==> config.mk <==
export PLATFORM = ihp-sg13g2
export DESIGN_NAME = uart_tx_arbiter
export DESIGN_NICKNAME = d
export VERILOG_FILES = /design/src/rtl/uart_tx_arbiter.sv
export SDC_FILE = /design/constraint.sdc
export NUM_CORES = 1
export LEC_CHECK = 0
export ABC_AREA = 0
export BUFFER_PORTS_ARGS = -buffer_cell sg13g2_buf_2
export CORE_AREA = 20 20 107 110
export CTS_CLUSTER_SIZE = 4
export DETAILED_ROUTE_END_ITERATION = 12
export DIE_AREA = 0 0 127 130
export PLACE_DENSITY = 0.71
export SYNTH_ARGS = -nofsm -noshare
export SYNTH_HDL_FRONTEND = slang
export SYNTH_SLANG_ARGS = --single-unit
==> constraint.sdc <==
create_clock -name i_clk -period 1.7 [get_ports i_clk]
set_clock_uncertainty 0.15 [all_clocks]
set_input_delay 0.17 -clock i_clk [delete_from_list [all_inputs] [get_ports i_clk]]
set_output_delay 0.17 -clock i_clk [all_outputs]
set_load 0.01 [all_outputs]
==> src/rtl/uart_tx_arbiter.sv <==
// Round-robin arbiter that shares one UART transmitter among NREQ byte-stream
// requesters, holding the grant for the duration of a multi-byte packet.
module uart_tx_arbiter #(
    parameter int NREQ         = 4,
    parameter int DBITS        = 8,
    parameter int HOLD_TIMEOUT = 64
) (
    input  logic                    i_clk,
    input  logic                    i_rst_n,
    input  logic [NREQ-1:0]         i_req_valid,
    input  logic [NREQ*DBITS-1:0]   i_req_data,
    input  logic [NREQ-1:0]         i_req_last,
    output logic [NREQ-1:0]         o_req_ready,
    output logic [NREQ-1:0]         o_grant,
    output logic                    o_busy,
    output logic                    o_tx_start,
    output logic [DBITS-1:0]        o_tx_data,
    input  logic                    i_tx_done
);

    localparam int GW = (NREQ > 1) ? $clog2(NREQ) : 1;
    localparam int HW = $clog2(HOLD_TIMEOUT + 1);
    localparam logic [HW-1:0] HLIM = HW'(HOLD_TIMEOUT - 1);
    localparam logic [GW-1:0] GMAX = GW'(NREQ - 1);

    typedef enum logic [2:0] {
        ST_IDLE  = 3'd0,
        ST_LOAD  = 3'd1,
        ST_START = 3'd2,
        ST_WAIT  = 3'd3,
        ST_HOLD  = 3'd4
    } state_t;

    state_t            state_q, state_d;
    logic [GW-1:0]     g_q, g_d;
    logic [GW-1:0]     ptr_q, ptr_d;
    logic [DBITS-1:0]  tx_data_q, tx_data_d;
    logic              last_q, last_d;
    logic [HW-1:0]     hcnt_q, hcnt_d;
    logic [NREQ-1:0]   ready_q, grant_q;
    logic              busy_q, start_q;

    // First valid requester at or after the pointer, wrapping modulo NREQ.
    function automatic logic [GW-1:0] pick_winner(input logic [NREQ-1:0] v, input logic [GW-1:0] p);
        logic [GW-1:0] w;
        logic [GW:0]   idx;
        logic          found;
        w     = p;
        found = 1'b0;
        for (int i = 0; i < NREQ; i++) begin
            idx = {1'b0, p} + (GW+1)'(i);
            if (idx >= (GW+1)'(NREQ)) begin
                idx = idx - (GW+1)'(NREQ);
            end else begin
                idx = idx;
            end
            if (!found && v[idx[GW-1:0]]) begin
                w     = idx[GW-1:0];
                found = 1'b1;
            end else begin
                found = found;
            end
        end
        return w;
    endfunction

    function automatic logic [NREQ-1:0] onehot(input logic [GW-1:0] idx);
        logic [NREQ-1:0] r;
        r      = {NREQ{1'b0}};
        r[idx] = 1'b1;
        return r;
    endfunction

    function automatic logic [GW-1:0] next_idx(input logic [GW-1:0] idx);
        return (idx == GMAX) ? {GW{1'b0}} : idx + GW'(1);
    endfunction

    // Next-state and datapath decisions for the arbitration sequencer.
    always_comb begin
        state_d   = state_q;
        g_d       = g_q;
        ptr_d     = ptr_q;
        tx_data_d = tx_data_q;
        last_d    = last_q;
        hcnt_d    = hcnt_q;
        case (state_q)
            ST_IDLE: begin
                if (|i_req_valid) begin
                    g_d     = pick_winner(i_req_valid, ptr_q);
                    state_d = ST_LOAD;
                end else begin
                    state_d = ST_IDLE;
                end
            end
            ST_LOAD: begin
                tx_data_d = i_req_data[g_q*DBITS +: DBITS];
                last_d    = i_req_last[g_q];
                state_d   = ST_START;
            end
            ST_START: begin
                state_d = ST_WAIT;
            end
            ST_WAIT: begin
                if (!i_tx_done) begin
                    state_d = ST_WAIT;
                end else if (last_q) begin
                    ptr_d   = next_idx(g_q);
                    state_d = ST_IDLE;
                end else if (i_req_valid[g_q]) begin
                    state_d = ST_LOAD;
                end else begin
                    hcnt_d  = {HW{1'b0}};
                    state_d = ST_HOLD;
                end
            end
            ST_HOLD: begin
                // A returning valid beats the timeout on the same cycle.
                if (i_req_valid[g_q]) begin
                    state_d = ST_LOAD;
                end else if (hcnt_q == HLIM) begin
                    ptr_d   = next_idx(g_q);
                    state_d = ST_IDLE;
                end else begin
                    hcnt_d = hcnt_q + HW'(1);
                end
            end
            default: begin
                state_d = ST_IDLE;
            end
        endcase
    end

    // State and registered outputs; outputs follow the state being entered.
    always_ff @(posedge i_clk or negedge i_rst_n) begin
        if (!i_rst_n) begin
            state_q   <= ST_IDLE;
            g_q       <= {GW{1'b0}};
            ptr_q     <= {GW{1'b0}};
            tx_data_q <= {DBITS{1'b0}};
            last_q    <= 1'b0;
            hcnt_q    <= {HW{1'b0}};
            ready_q   <= {NREQ{1'b0}};
            grant_q   <= {NREQ{1'b0}};
            busy_q    <= 1'b0;
            start_q   <= 1'b0;
        end else begin
            state_q   <= state_d;
            g_q       <= g_d;
            ptr_q     <= ptr_d;
            tx_data_q <= tx_data_d;
            last_q    <= last_d;
            hcnt_q    <= hcnt_d;
            ready_q   <= (state_d == ST_LOAD) ? onehot(g_d) : {NREQ{1'b0}};
            grant_q   <= (state_d != ST_IDLE) ? onehot(g_d) : {NREQ{1'b0}};
            busy_q    <= (state_d != ST_IDLE);
            start_q   <= (state_d == ST_START);
        end
    end

    assign o_req_ready = ready_q;
    assign o_grant     = grant_q;
    assign o_busy      = busy_q;
    assign o_tx_start  = start_q;
    assign o_tx_data   = tx_data_q;

endmodule

=== Word level (Yosys, flattened, before mapping) ===
Index checks and enable logic that the tools add are counted.

* Bits in registers: 33
* Input bits: 43
* Output and inout bits: 18
* Logic and storage cells: 121

* Add/sub/neg operators: 9
* Order comparisons: 11
* Eq/ne operators: 15
* Shifts and indexed selects: 1
* Multiplexer cells: 62
* Reductions and logical operators: 13

{| class="wikitable"
|+ Operator list
! cell !! count
|-
| $mux 2 || 23
|-
| $mux 7 || 5
|-
| $shiftx 32x6->8 || 1
|-
| $lt 2x3->1 const B || 6
|-
| $mux 1 || 17
|-
| $mux 3 || 5
|-
| $pmux 3 s5 || 1
|-
| $ne 2x2->1 const B || 7
|-
| $pmux 7 s2 || 1
|-
| $bmux 1 s2 || 6
|-
| $eq 3x2->1 const B || 3
|-
| $ge 3x3->1 const B || 3
|-
| $mux 4 || 2
|-
| $sub 2x1->2 const B || 4
|-
| $add 7x1->7 const B || 1
|-
| $eq 7x6->1 const B || 1
|-
| $add 2x2->3 const B || 2
|-
| $eq 3x1->1 const B || 2
|-
| $reduce_and 6->1 || 1
|-
| $reduce_and 5->1 || 1
|-
| $logic_and 1x1->1 || 4
|-
| $pmux 2 s2 || 1
|-
| $reduce_or 4->1 || 1
|-
| $add 2x1->3 const B || 1
|-
| other kinds (10) || 12
|}

=== Logic depth before layout (Yosys ltp) ===
Gate-level depths: netlist (run 1).

* Depth in word-level cells: 29
* Depth in mapped cells: 8
* Gate-level depth less buffers: 6

=== Least setup slack after synthesis (run 1) ===
OpenSTA, ideal clock, no wires.

* Path kind: flip-flop to flip-flop
* From: register hcnt_q[0]
* To: register grant_q[0], in the netlist o_grant[0]
* Library setup time: 0.133 ns
* Data arrival time: 0.929 ns
* Required time: 1.417 ns
* Path slack: 0.488 ns
* Cell stages (with the launch flop): 7
* Path buffers: 1
* Clock period less this slack: 1.212 ns
* Cells stage by stage: dfrbpq_1 -> nand4_1 -> or2_1 -> a21oi_2 -> or2_1 -> buf_8 -> a221oi_1

* Cells in the longest elaborated chain, start to end: 6

{| class="wikitable"
|+ RTL lines
! item !! RTL line !! source
|-
| start, declared || 39 || <nowiki>logic [HW-1:0] hcnt_q, hcnt_d;</nowiki>
|-
| start signal, assigned || 141 || <nowiki>hcnt_q <= {HW{1'b0}};</nowiki>
|-
| start signal, assigned || 152 || <nowiki>hcnt_q <= hcnt_d;</nowiki>
|-
| $eq 7x6->1 || 120 || <nowiki>end else if (hcnt_q == HLIM) begin</nowiki>
|-
| $mux 3 || 120 ||
|-
| $mux 3 || 118 || <nowiki>if (i_req_valid[g_q]) begin</nowiki>
|-
| $pmux 3 s5 || 86 || <nowiki>case (state_q)</nowiki>
|-
| $reduce_bool 3->1 || 154 || <nowiki>grant_q <= (state_d != ST_IDLE) ? onehot(g_d) : {NREQ{1'b0}};</nowiki>
|-
| $mux 4 || 154 ||
|-
| end signal, assigned || 143 || <nowiki>grant_q <= {NREQ{1'b0}};</nowiki>
|-
| end signal, assigned || 154 ||
|-
| end, declared || 40 || <nowiki>logic [NREQ-1:0] ready_q, grant_q;</nowiki>
|}

Every way passes these cells.
A chain may end at the register's enable or synchronous reset.

=== Worst setup path after layout (run 1) ===
* From: register state_q[0]
* To: register tx_data_q[7], in the netlist o_tx_data[7]

* Cells in the longest elaborated chain, start to end: 1

{| class="wikitable"
|+ RTL lines
! item !! RTL line !! source
|-
| start, declared || 34 || <nowiki>state_t state_q, state_d;</nowiki>
|-
| start signal, assigned || 147 || <nowiki>state_q <= state_d;</nowiki>
|-
| $eq 3x1->1 || 86 ||
|-
| end signal, assigned || 139 || <nowiki>tx_data_q <= {DBITS{1'b0}};</nowiki>
|-
| end signal, assigned || 150 || <nowiki>tx_data_q <= tx_data_d;</nowiki>
|-
| end, declared || 37 || <nowiki>logic [DBITS-1:0] tx_data_q, tx_data_d;</nowiki>
|}

Every way passes these cells.

==> reports/results.tsv, run 1 <==
metric	value	unit
status	finished, final reports clean	
fin crit share	0.837	
Final Wtd Congestion	0.540	
Worst Hold Class	in -> async	
remaining antenna violation count after routing	0	
final-layout fill cell count	415	
cts hold-fix bufs	0	
final wirelength	6830	um
port bufs	60	
Tapcells	0	
placed cell count	229	
Layout Cells excl Fill	245	
VDD IR max	6.83	mV
drt pass-1 iters	4	
max_slew headroom	0.802	
synth warn	1	
Mapped Nets	209	
CTS Buf Count	9	
post-synthesis compound-gate area fraction	0.126	
Syn Inst Count	166	
worst skew pair latency	0.22	ns
share of post-route cells with drive strength above 1	0.335	
H-tree levels	3	
post-CTS setup buffer count	0	
Final setup viols	0	
DR vias/cell	6.15	
max-fanout violation count	0	
Static Leak	242	nW
grt total ovfl	0	
Tmin final	1.42	ns
HPWL Detailed	5520	um
routed length per instance	27.9	um
Die Span Y	130	um
Peak Freq	0.703	GHz
Tot GR Track Use	0.0561	
core box area	0.00751	sq mm
die area	0.0165	sq mm
Reg2Reg Depth	4	
Synth Cell Area	0.00332	sq mm
via count	1506	
Synth Area per Inst	20.0	sq um
main combinational cell family by area after synthesis	multiplexers	
Post-route DRC	0	
Final Max Tran Viols	0	
MaxCap Viol Count	0	
Critical Path AT	1.37	ns
CTS tree	done	
type of origin of the critical path	flip-flop	
I/O pin count	61	
Die W	127	um
pin count of the biggest net entering global routing	9	
final net count	283	
Hold Fails Final Rpt	0	
Longest Clk Path Bufs	2	
first-pass GRT wire length	10200	um
post-synthesis mux area share	0.175	
antenna violations before repair	0	
register area share after synthesis	0.487	
CP endpoint kind	flip-flop	
worst-margin pin slew	0.496	ns
Pwr Density	791	mW/mm^2
starting density of the core	0.442	
total chip power	3.18	mW
simple-gate portion of the synthesized area	0.160	
antenna cells	0	
CTS clk-pin slew, worst paths	0.04	ns
Synth Register Bits	33	
setup TNS	0	ns
PostCTS Resize Cnt	0	
vias in the first global route	1564	
DRT iter0 DRCs	121	
xor/xnor share of the synthesized area	0.00437	
worst path required time	1.65	ns
CP max FO	6	
clock sink count	33	
root buf cell	buf_4	
RSZ-0062 raised after global routing	no	
Netlist cell types	31	
layout overhead on the synthesized area	21.1	%
Rows	23	
critical path class	reg -> reg	
==> Yosys cell counts (all sizes together) <==
cell type  instances  share of area
nand2b             9          0.026
or2                3         0.0082
nor2              10          0.025
nand3b             1         0.0038
and2               3         0.0082
or4                2         0.0087
a221oi             5          0.022
a21oi              4          0.014
nand4              1         0.0033
mux4              10           0.11
inv               11          0.020
nor4               3          0.020
a22oi              6          0.020
nor2b              3         0.0082
buf                7          0.028
nand2              8          0.017
o21ai             20          0.055
xor2               1         0.0044
and3               1         0.0038
dfrbpq            33           0.49
mux2              11          0.060
nand3              1         0.0027
a21o               4          0.015
nor3               9          0.025
==> where the power goes <==
part | internal (mW) | switching [mW] | total [mW]
sequential | 1.50 | 0.162 | 1.66
clock | 0.206 | 0.198 | 0.405
combinational | 0.617 | 0.502 | 1.12
total | 2.32 | 0.862 | 3.18
==> path summary, 6_finish.rpt <==
check                                start      endpoint  slack, ns
worst max-delay path            state_q[0]  o_tx_data[7]       0.28
worst min-delay path               i_rst_n     hcnt_q[3]       0.05
worst max register to register  state_q[0]  o_tx_data[7]       0.28
worst min register to register   hcnt_q[6]     hcnt_q[6]       0.13
max in group asynchronous          i_rst_n  o_tx_data[7]       0.94
min in group i_clk               i_tx_done    state_q[1]       0.07
==> metrics by stage <==
step / instance area, sq um / setup slack (ns) / hold WS [ns] / util
floorplan: 3320 / 0.488 / 0.102 / -
global placement: 3850 / 0.285 / 0.113 / 0.513
detailed placement: 3850 / 0.257 / 0.122 / 0.513
CTS: 4020 / 0.237 / 0.0459 / 0.536
global route: 4020 / 0.133 / 0.0434 / 0.536
finish: 4020 / 0.277 / 0.0488 / 0.536
==> cell families (layout without fill, tap and decap cells) <==
family	count (synthesis)	after routing
mux	21	21
flops	33	33
simple gates	54	54
compound gates	39	39
xor+xnor	1	1
buf+inv	18	97
==> state kept, by name, indices dropped and copies added (netlist names) <==
signal	flops
state_q	3
hcnt_q	7
ptr_q	2
o_tx_start	1
o_busy	1
o_tx_data	8
last_q	1
o_grant	4
o_req_ready	4
g_q	2
==> cell type report <==
type                            count  area, sq um  area share
Sequential cell                    33         1620       0.402
Multi-Input combinational cell    115         1540       0.384
Timing Repair Buffer               70          628       0.156
Clock buffer                        9          131      0.0325
Inverter                           11         65.3      0.0162
Clock inverter                      7         38.1     0.00947
==> critical path, cell delays in order (launching register included) <==
cell and delay, ns:
dfrbpq_1 0.25, inv_1 0.07, nor3_1 0.41, buf_4 0.25, mux2_1 0.17
==> routing by layer <==
metal   vias to the layer above  global-route usage  routed length, um
Metal1                      807                   -                  -
Metal2                      685               0.127               3390
Metal3                       14              0.0992               3370
Metal4                        0            0.000556                 71
Metal5                        -                   0                  0
==> placed cells by master (no fill, tap or decap) <==
cell type and count:
buf_2 62, dfrbpq_1 33, o21ai_1 20, inv_1 17
mux2_1 11, mux4_1 10, buf_4 10, nor3_1 9
nand2b_1 8, nand2_1 8, nor2_1 7, buf_1 7
a22oi_1 6, a221oi_1 5, a21o_1 4, nor4_2 3
nor2_2 3, and2_1 3, or2_1 3, nor2b_1 3
a21oi_2 2, or4_1 2, a21oi_1 2, and3_1 1
nand4_1 1, nand3b_1 1, inv_4 1, nand2b_2 1
nand3_1 1, xor2_1 1
Note: power is estimated with default switching activity, not from simulation.
==> run 2, diff against run 1 <==
--- a/config.mk
+++ b/config.mk
@@ -11,7 +11,7 @@
 export CTS_CLUSTER_SIZE = 4
 export DETAILED_ROUTE_END_ITERATION = 12
 export DIE_AREA = 0 0 127 130
-export PLACE_DENSITY = 0.71
+export PLACE_DENSITY = 0.73
 export SYNTH_ARGS = -nofsm -noshare
 export SYNTH_HDL_FRONTEND = slang
 export SYNTH_SLANG_ARGS = --single-unit
==> constraint.sdc (replaced) <==
create_clock -name i_clk -period 1.2 [get_ports i_clk]
set_clock_uncertainty 0.15 [all_clocks]
set_input_delay 0.12 -clock i_clk [delete_from_list [all_inputs] [get_ports i_clk]]
set_output_delay 0.12 -clock i_clk [all_outputs]
set_load 0.01 [all_outputs]
==> reports/results.tsv, run 2 (synthesized netlist as in run 1, its figures left out) <==
metric	value	unit	change
worst skew pair latency	0.22	ns	about the same
type of origin of the critical path	flip-flop		unchanged
via count	1648		was 1506
DRT iter0 DRCs	96		was 121
status	finished, violations left		was finished, final reports clean
Hold Fails Final Rpt	0		unchanged
max reg flops	8		unchanged
antenna cells	0		unchanged
root buf cell	buf_4		unchanged
Psw	1.28	mW	was 862 uW
CTS clk-pin slew, worst paths	0.04	ns	about the same
MaxCap Viol Count	0		unchanged
H-tree levels	3		unchanged
core box area	0.00751	sq mm	unchanged
max-fanout violation count	0		unchanged
sw frac	0.269		was 0.271
Rows	23		unchanged
CTS Buf Count	9		unchanged
HPWL Detailed	5720	um	was 5520 um
Tmin final	1.21	ns	was 1.42 ns
Tapcells	0		unchanged
drt pass-1 iters	4		unchanged
Tot GR Track Use	0.0575		was 0.0561
layout overhead on the synthesized area	32.8	%	was 21.1%
RSZ-0062 raised after global routing	yes		was no
internal power	3.49	mW	was 2.32 mW
Static Leak	224	nW	was 242 nW
final wirelength	7190	um	was 6830 um
routed length per instance	25.9	um	was 27.9 um
DR vias/cell	5.93		was 6.15
pin count of the biggest net entering global routing	9		unchanged
antenna violations before repair	0		unchanged
share of post-route cells with drive strength above 1	0.403		was 0.335
remaining antenna violation count after routing	0		unchanged
CTS tree	done		unchanged
Die W	127	um	unchanged
Critical Path AT	1.15	ns	was 1.37 ns
vias in the first global route	1651		was 1564
fin crit share	1.01		was 0.837
hold slack final	0.0703	ns	was 0.0488 ns
I/O pin count	61		unchanged
VDD IR max	5.67	mV	was 6.83 mV
Post-route DRC	0		unchanged
max_slew headroom	0.907		was 0.802
failing checks	setup timing		
CP max FO	7		was 6
crit-path max cell delay	0.22	ns	was 0.41 ns
grt total ovfl	0		unchanged
first-pass GRT wire length	10500	um	was 10200 um
clock sink count	33		unchanged
Final Max Tran Viols	0		unchanged
commonest non-fill, non-tap cell in the layout	buf_2		unchanged
r2r setup slk	-0.007	ns	was 0.28 ns
crit-path cells	nor2b_1, o21ai_1, a221oi_1, buf_1, or4_1, a21oi_1		was inv_1, nor3_1, buf_4, mux2_1
port bufs	60		unchanged
CP max stage cell	or4_1		was nor3_1
Pwr Density	1080	mW/mm^2	was 791 mW/mm^2
Reg power frac	0.486		was 0.521
clock share of power	0.119		was 0.127
total chip power	4.77	mW	was 3.18 mW
worst path required time	1.14	ns	was 1.65 ns
Final Wtd Congestion	0.540		about the same
Final WS setup	-0.00657	ns	was 0.277 ns
CP endpoint kind	flip-flop		unchanged
final net count	316		was 283
most frequent cells in the layout	buf_2, dfrbpq_1, buf_1, o21ai_1, inv_1		was buf_2, dfrbpq_1, o21ai_1, inv_1, mux2_1
Peak Freq	0.829	GHz	was 0.703 GHz
critical path class	reg -> reg		unchanged
Final setup viols	1		was 0
die area	0.0165	sq mm	unchanged
Logic pwr share	0.395		was 0.352
starting density of the core	0.442		unchanged
worst-margin pin slew	0.233	ns	was 0.496 ns
Worst Hold Class	in -> reg		was in -> async
Longest Clk Path Bufs	2		unchanged
Die Span Y	130	um	unchanged
run 2: area by class of cell:
type,count,area [sq um]
clock inverter,7,38.1
timing repair buffer,103,962
fill,396,3100
clock buffer,9,131
inverter,11,68.9
multi-input combinational,115,1580
sequential,33,1630
run 2: final timing paths:
kind	start	endpoint	cells past startpoint
worst max-delay path	ptr_q[1]	o_grant[2]	6
worst min-delay path	i_tx_done	state_q[0]	4
worst max register to register	ptr_q[1]	o_grant[2]	6
worst min register to register	hcnt_q[6]	hcnt_q[6]	2
max in group asynchronous	i_rst_n	o_tx_data[2]	3
min in group asynchronous	i_rst_n	last_q	2
run 2: power groups by stage:
stage / Clock (mW) / Sequential [mW] / Combinational [mW]
3_3_place_gp: 0 / 2.32 / 1.69
3_5_place_dp: 0 / 2.33 / 1.71
2_1_floorplan: 0 / 2.35 / 1.14
6_report: 0.568 / 2.32 / 1.88
4_1_cts: 0.584 / 2.31 / 1.77
5_1_grt: 0.631 / 2.35 / 2.02
run 2: routing by layer:
metal | wire length, um | GRT usage | vias up | part of all wire
Metal5 | 3 | 0 | - | 0.00042
Metal4 | 204 | 0 | 2 | 0.028
Metal3 | 3410 | 0.100 | 32 | 0.47
Metal2 | 3570 | 0.133 | 742 | 0.50
Metal1 | - | - | 872 | -
run 2: critical path, delay by kind of cell (launching register included):
family / cells / cell delay, ns
AND/OR/NAND/NOR: 2 / 0.30
flip-flops: 1 / 0.21
AO/OA/AOI/OAI: 3 / 0.32
buffers and inverters: 1 / 0.10
run 2: metrics by stage:
step	util	area [sq um]	setup WS, ns	TNS [ns]	instances
floorplan	-	3330	0.000474	0	166
detailed placement	0.540	4060	-0.0221	-0.136	253
global placement	0.540	4060	-0.0322	-0.0877	253
finish	0.587	4410	-0.00657	-0.00657	278
global route	0.587	4410	-0.0510	-0.328	278
CTS	0.568	4270	-0.0130	-0.0136	271
run 2: repair_timing:
| item | 4_1_cts | 5_1_grt |
|---|---|---|
| hold endpoints to repair | 5 | 0 |
| setup endpoints to repair | 14 | 25 |
| pin swaps | 0 | 19 |
| gates resized for setup | 4 | 21 |
| hold buffers | 2 | 0 |
| setup buffers | 0 | 7 |
==> run 3, diff against run 2 <==
--- a/config.mk
+++ b/config.mk
@@ -11,6 +11,7 @@
 export CTS_CLUSTER_SIZE = 4
 export DETAILED_ROUTE_END_ITERATION = 12
 export DIE_AREA = 0 0 127 130
+export MAX_ROUTING_LAYER = Metal4
 export PLACE_DENSITY = 0.73
 export SYNTH_ARGS = -nofsm -noshare
 export SYNTH_HDL_FRONTEND = slang
==> reports/results.tsv, run 3 (synthesized netlist as in run 1, its figures left out) <==
metric	value	unit	change
vias in the first global route	1657		was 1651
CP endpoint kind	flip-flop		unchanged
drt pass-1 iters	4		unchanged
antenna cells	0		unchanged
internal power	3.47	mW	was 3.49 mW
type of origin of the critical path	flip-flop		unchanged
share of post-route cells with drive strength above 1	0.394		was 0.403
Static Leak	224	nW	about the same
fin crit share	1.01		about the same
core box area	0.00751	sq mm	unchanged
DR vias/cell	5.93		about the same
Reg power frac	0.488		was 0.486
Final setup viols	1		unchanged
Worst R2R Start	ptr_q[1]		unchanged
grt total ovfl	0		unchanged
root buf cell	buf_4		unchanged
RR Endpoint	o_grant[2]		unchanged
CTS Buf Count	9		unchanged
VDD IR max	5.66	mV	was 5.67 mV
final net count	317		was 316
CTS tree	done		unchanged
CP max FO	7		unchanged
hold_sp	i_tx_done		unchanged
Tmin final	1.21	ns	about the same
Final Wtd Congestion	0.674		was 0.540
critical path class	reg -> reg		unchanged
hold path cells	4		unchanged
Final Max Tran Viols	0		unchanged
antenna violations before repair	0		unchanged
Die W	127	um	unchanged
Post-route DRC	0		unchanged
hold worst-path end	state_q[0]		unchanged
setup TNS	-0.0108	ns	was -0.00657 ns
Reg2Reg Depth	6		unchanged
worst path required time	1.14	ns	about the same
max-fanout violation count	0		unchanged
final wirelength	7150	um	was 7190 um
Psw	1.28	mW	about the same
starting density of the core	0.442		unchanged
Longest Clk Path Bufs	2		unchanged
Peak Freq	0.826	GHz	was 0.829 GHz
layout overhead on the synthesized area	32.3	%	was 32.8%
CTS clk-pin slew, worst paths	0.04	ns	about the same
Pwr Density	1080	mW/mm^2	about the same
DRT iter0 DRCs	97		was 96
status	finished, violations left		unchanged
most frequent cells in the layout	buf_2, dfrbpq_1, buf_1, o21ai_1, inv_1		unchanged
Critical Path AT	1.15	ns	about the same
Rows	23		unchanged
sw frac	0.269		about the same
port bufs	60		unchanged
worst skew pair latency	0.22	ns	about the same
clock sink count	33		unchanged
die area	0.0165	sq mm	unchanged
HPWL Detailed	5720	um	unchanged
remaining antenna violation count after routing	0		unchanged
first-pass GRT wire length	10500	um	about the same
RSZ-0062 raised after global routing	yes		unchanged
max_slew headroom	0.909		was 0.907
r2r setup slk	-0.01	ns	was -0.007 ns
pin count of the biggest net entering global routing	9		unchanged
routed length per instance	25.6	um	was 25.9 um
Final WS setup	-0.0108	ns	was -0.00657 ns
clock share of power	0.119		about the same
MaxCap Viol Count	0		unchanged
max reg flops	8		unchanged
Hold Fails Final Rpt	0		unchanged
worst-margin pin slew	0.229	ns	was 0.233 ns
Logic pwr share	0.393		was 0.395
Tapcells	0		unchanged
H-tree levels	3		unchanged
Placement Setup Slack	-0.0221	ns	unchanged
Tot GR Track Use	0.0799		was 0.0575
via count	1654		was 1648
I/O pin count	61		unchanged
failing checks	setup timing		unchanged
Worst Hold Class	in -> reg		unchanged
Die Span Y	130	um	unchanged
commonest non-fill, non-tap cell in the layout	buf_2		unchanged
==> run 3: metrics by stage <==
stage	hold slack [ns]	power [mW]	util	instance area, sq um	std cells
after global routing	0.0702	4.98	0.585	4390	279
final	0.0693	4.75	0.585	4390	279
after CTS	0.0579	4.66	0.568	4270	271
after floorplan	0.0670	3.50	-	3330	166
after global placement	0.113	4.01	0.540	4060	253
after detailed placement	0.116	4.04	0.540	4060	253
==> run 3: worst max path at each step <==
stage,startpoint,to,slack [ns],cells past startpoint
floorplan,hcnt_q[0],o_grant[0],0.0005,6
global placement,state_q[1],hcnt_q[5],-0.03,6
detailed placement,state_q[1],hcnt_q[4],-0.02,6
CTS,state_q[1],hcnt_q[5],-0.01,6
global route,ptr_q[1],o_grant[2],-0.05,6
finish,ptr_q[1],o_grant[2],-0.01,6
==> run 3: what timing repair did <==
item / CTS / global route
pin swaps: 0 / 18
setup buffers: 0 / 8
resized for setup: 4 / 18
hold endpoints to repair: 5 / 0
endpoints found under the setup margin: 14 / 25
hold buffers: 2 / 0
==> run 3: layout make-up <==
class | count | area (sq um)
clock inverter | 7 | 38.1
fill | 401 | 3120
timing repair buffer | 104 | 954
inverter | 11 | 68.9
sequential | 33 | 1630
multi-input combinational | 115 | 1570
clock buffer | 9 | 131
==> run 3: layer usage <==
metal	vias up	GRT usage	routed length (um)
Metal4	0	0	188
Metal3	33	0.100	3410
Metal1	870	-	-
Metal5	-	-	0
Metal2	751	0.134	3560
==> run 3: critical path, stage by stage (launching register included) <==
cell      delay [ns]
dfrbpq_2        0.21
nor2b_1         0.08
o21ai_1         0.12
a221oi_1        0.13
buf_1           0.10
or4_1           0.22
a21oi_1         0.07
==> run 3: power groups by stage <==
stage	clock network [mW]	registers, mW	logic (mW)
2_1_floorplan	0	2.35	1.14
3_3_place_gp	0	2.32	1.69
5_1_grt	0.632	2.35	2.00
4_1_cts	0.584	2.31	1.77
6_report	0.566	2.32	1.87
3_5_place_dp	0	2.33	1.71
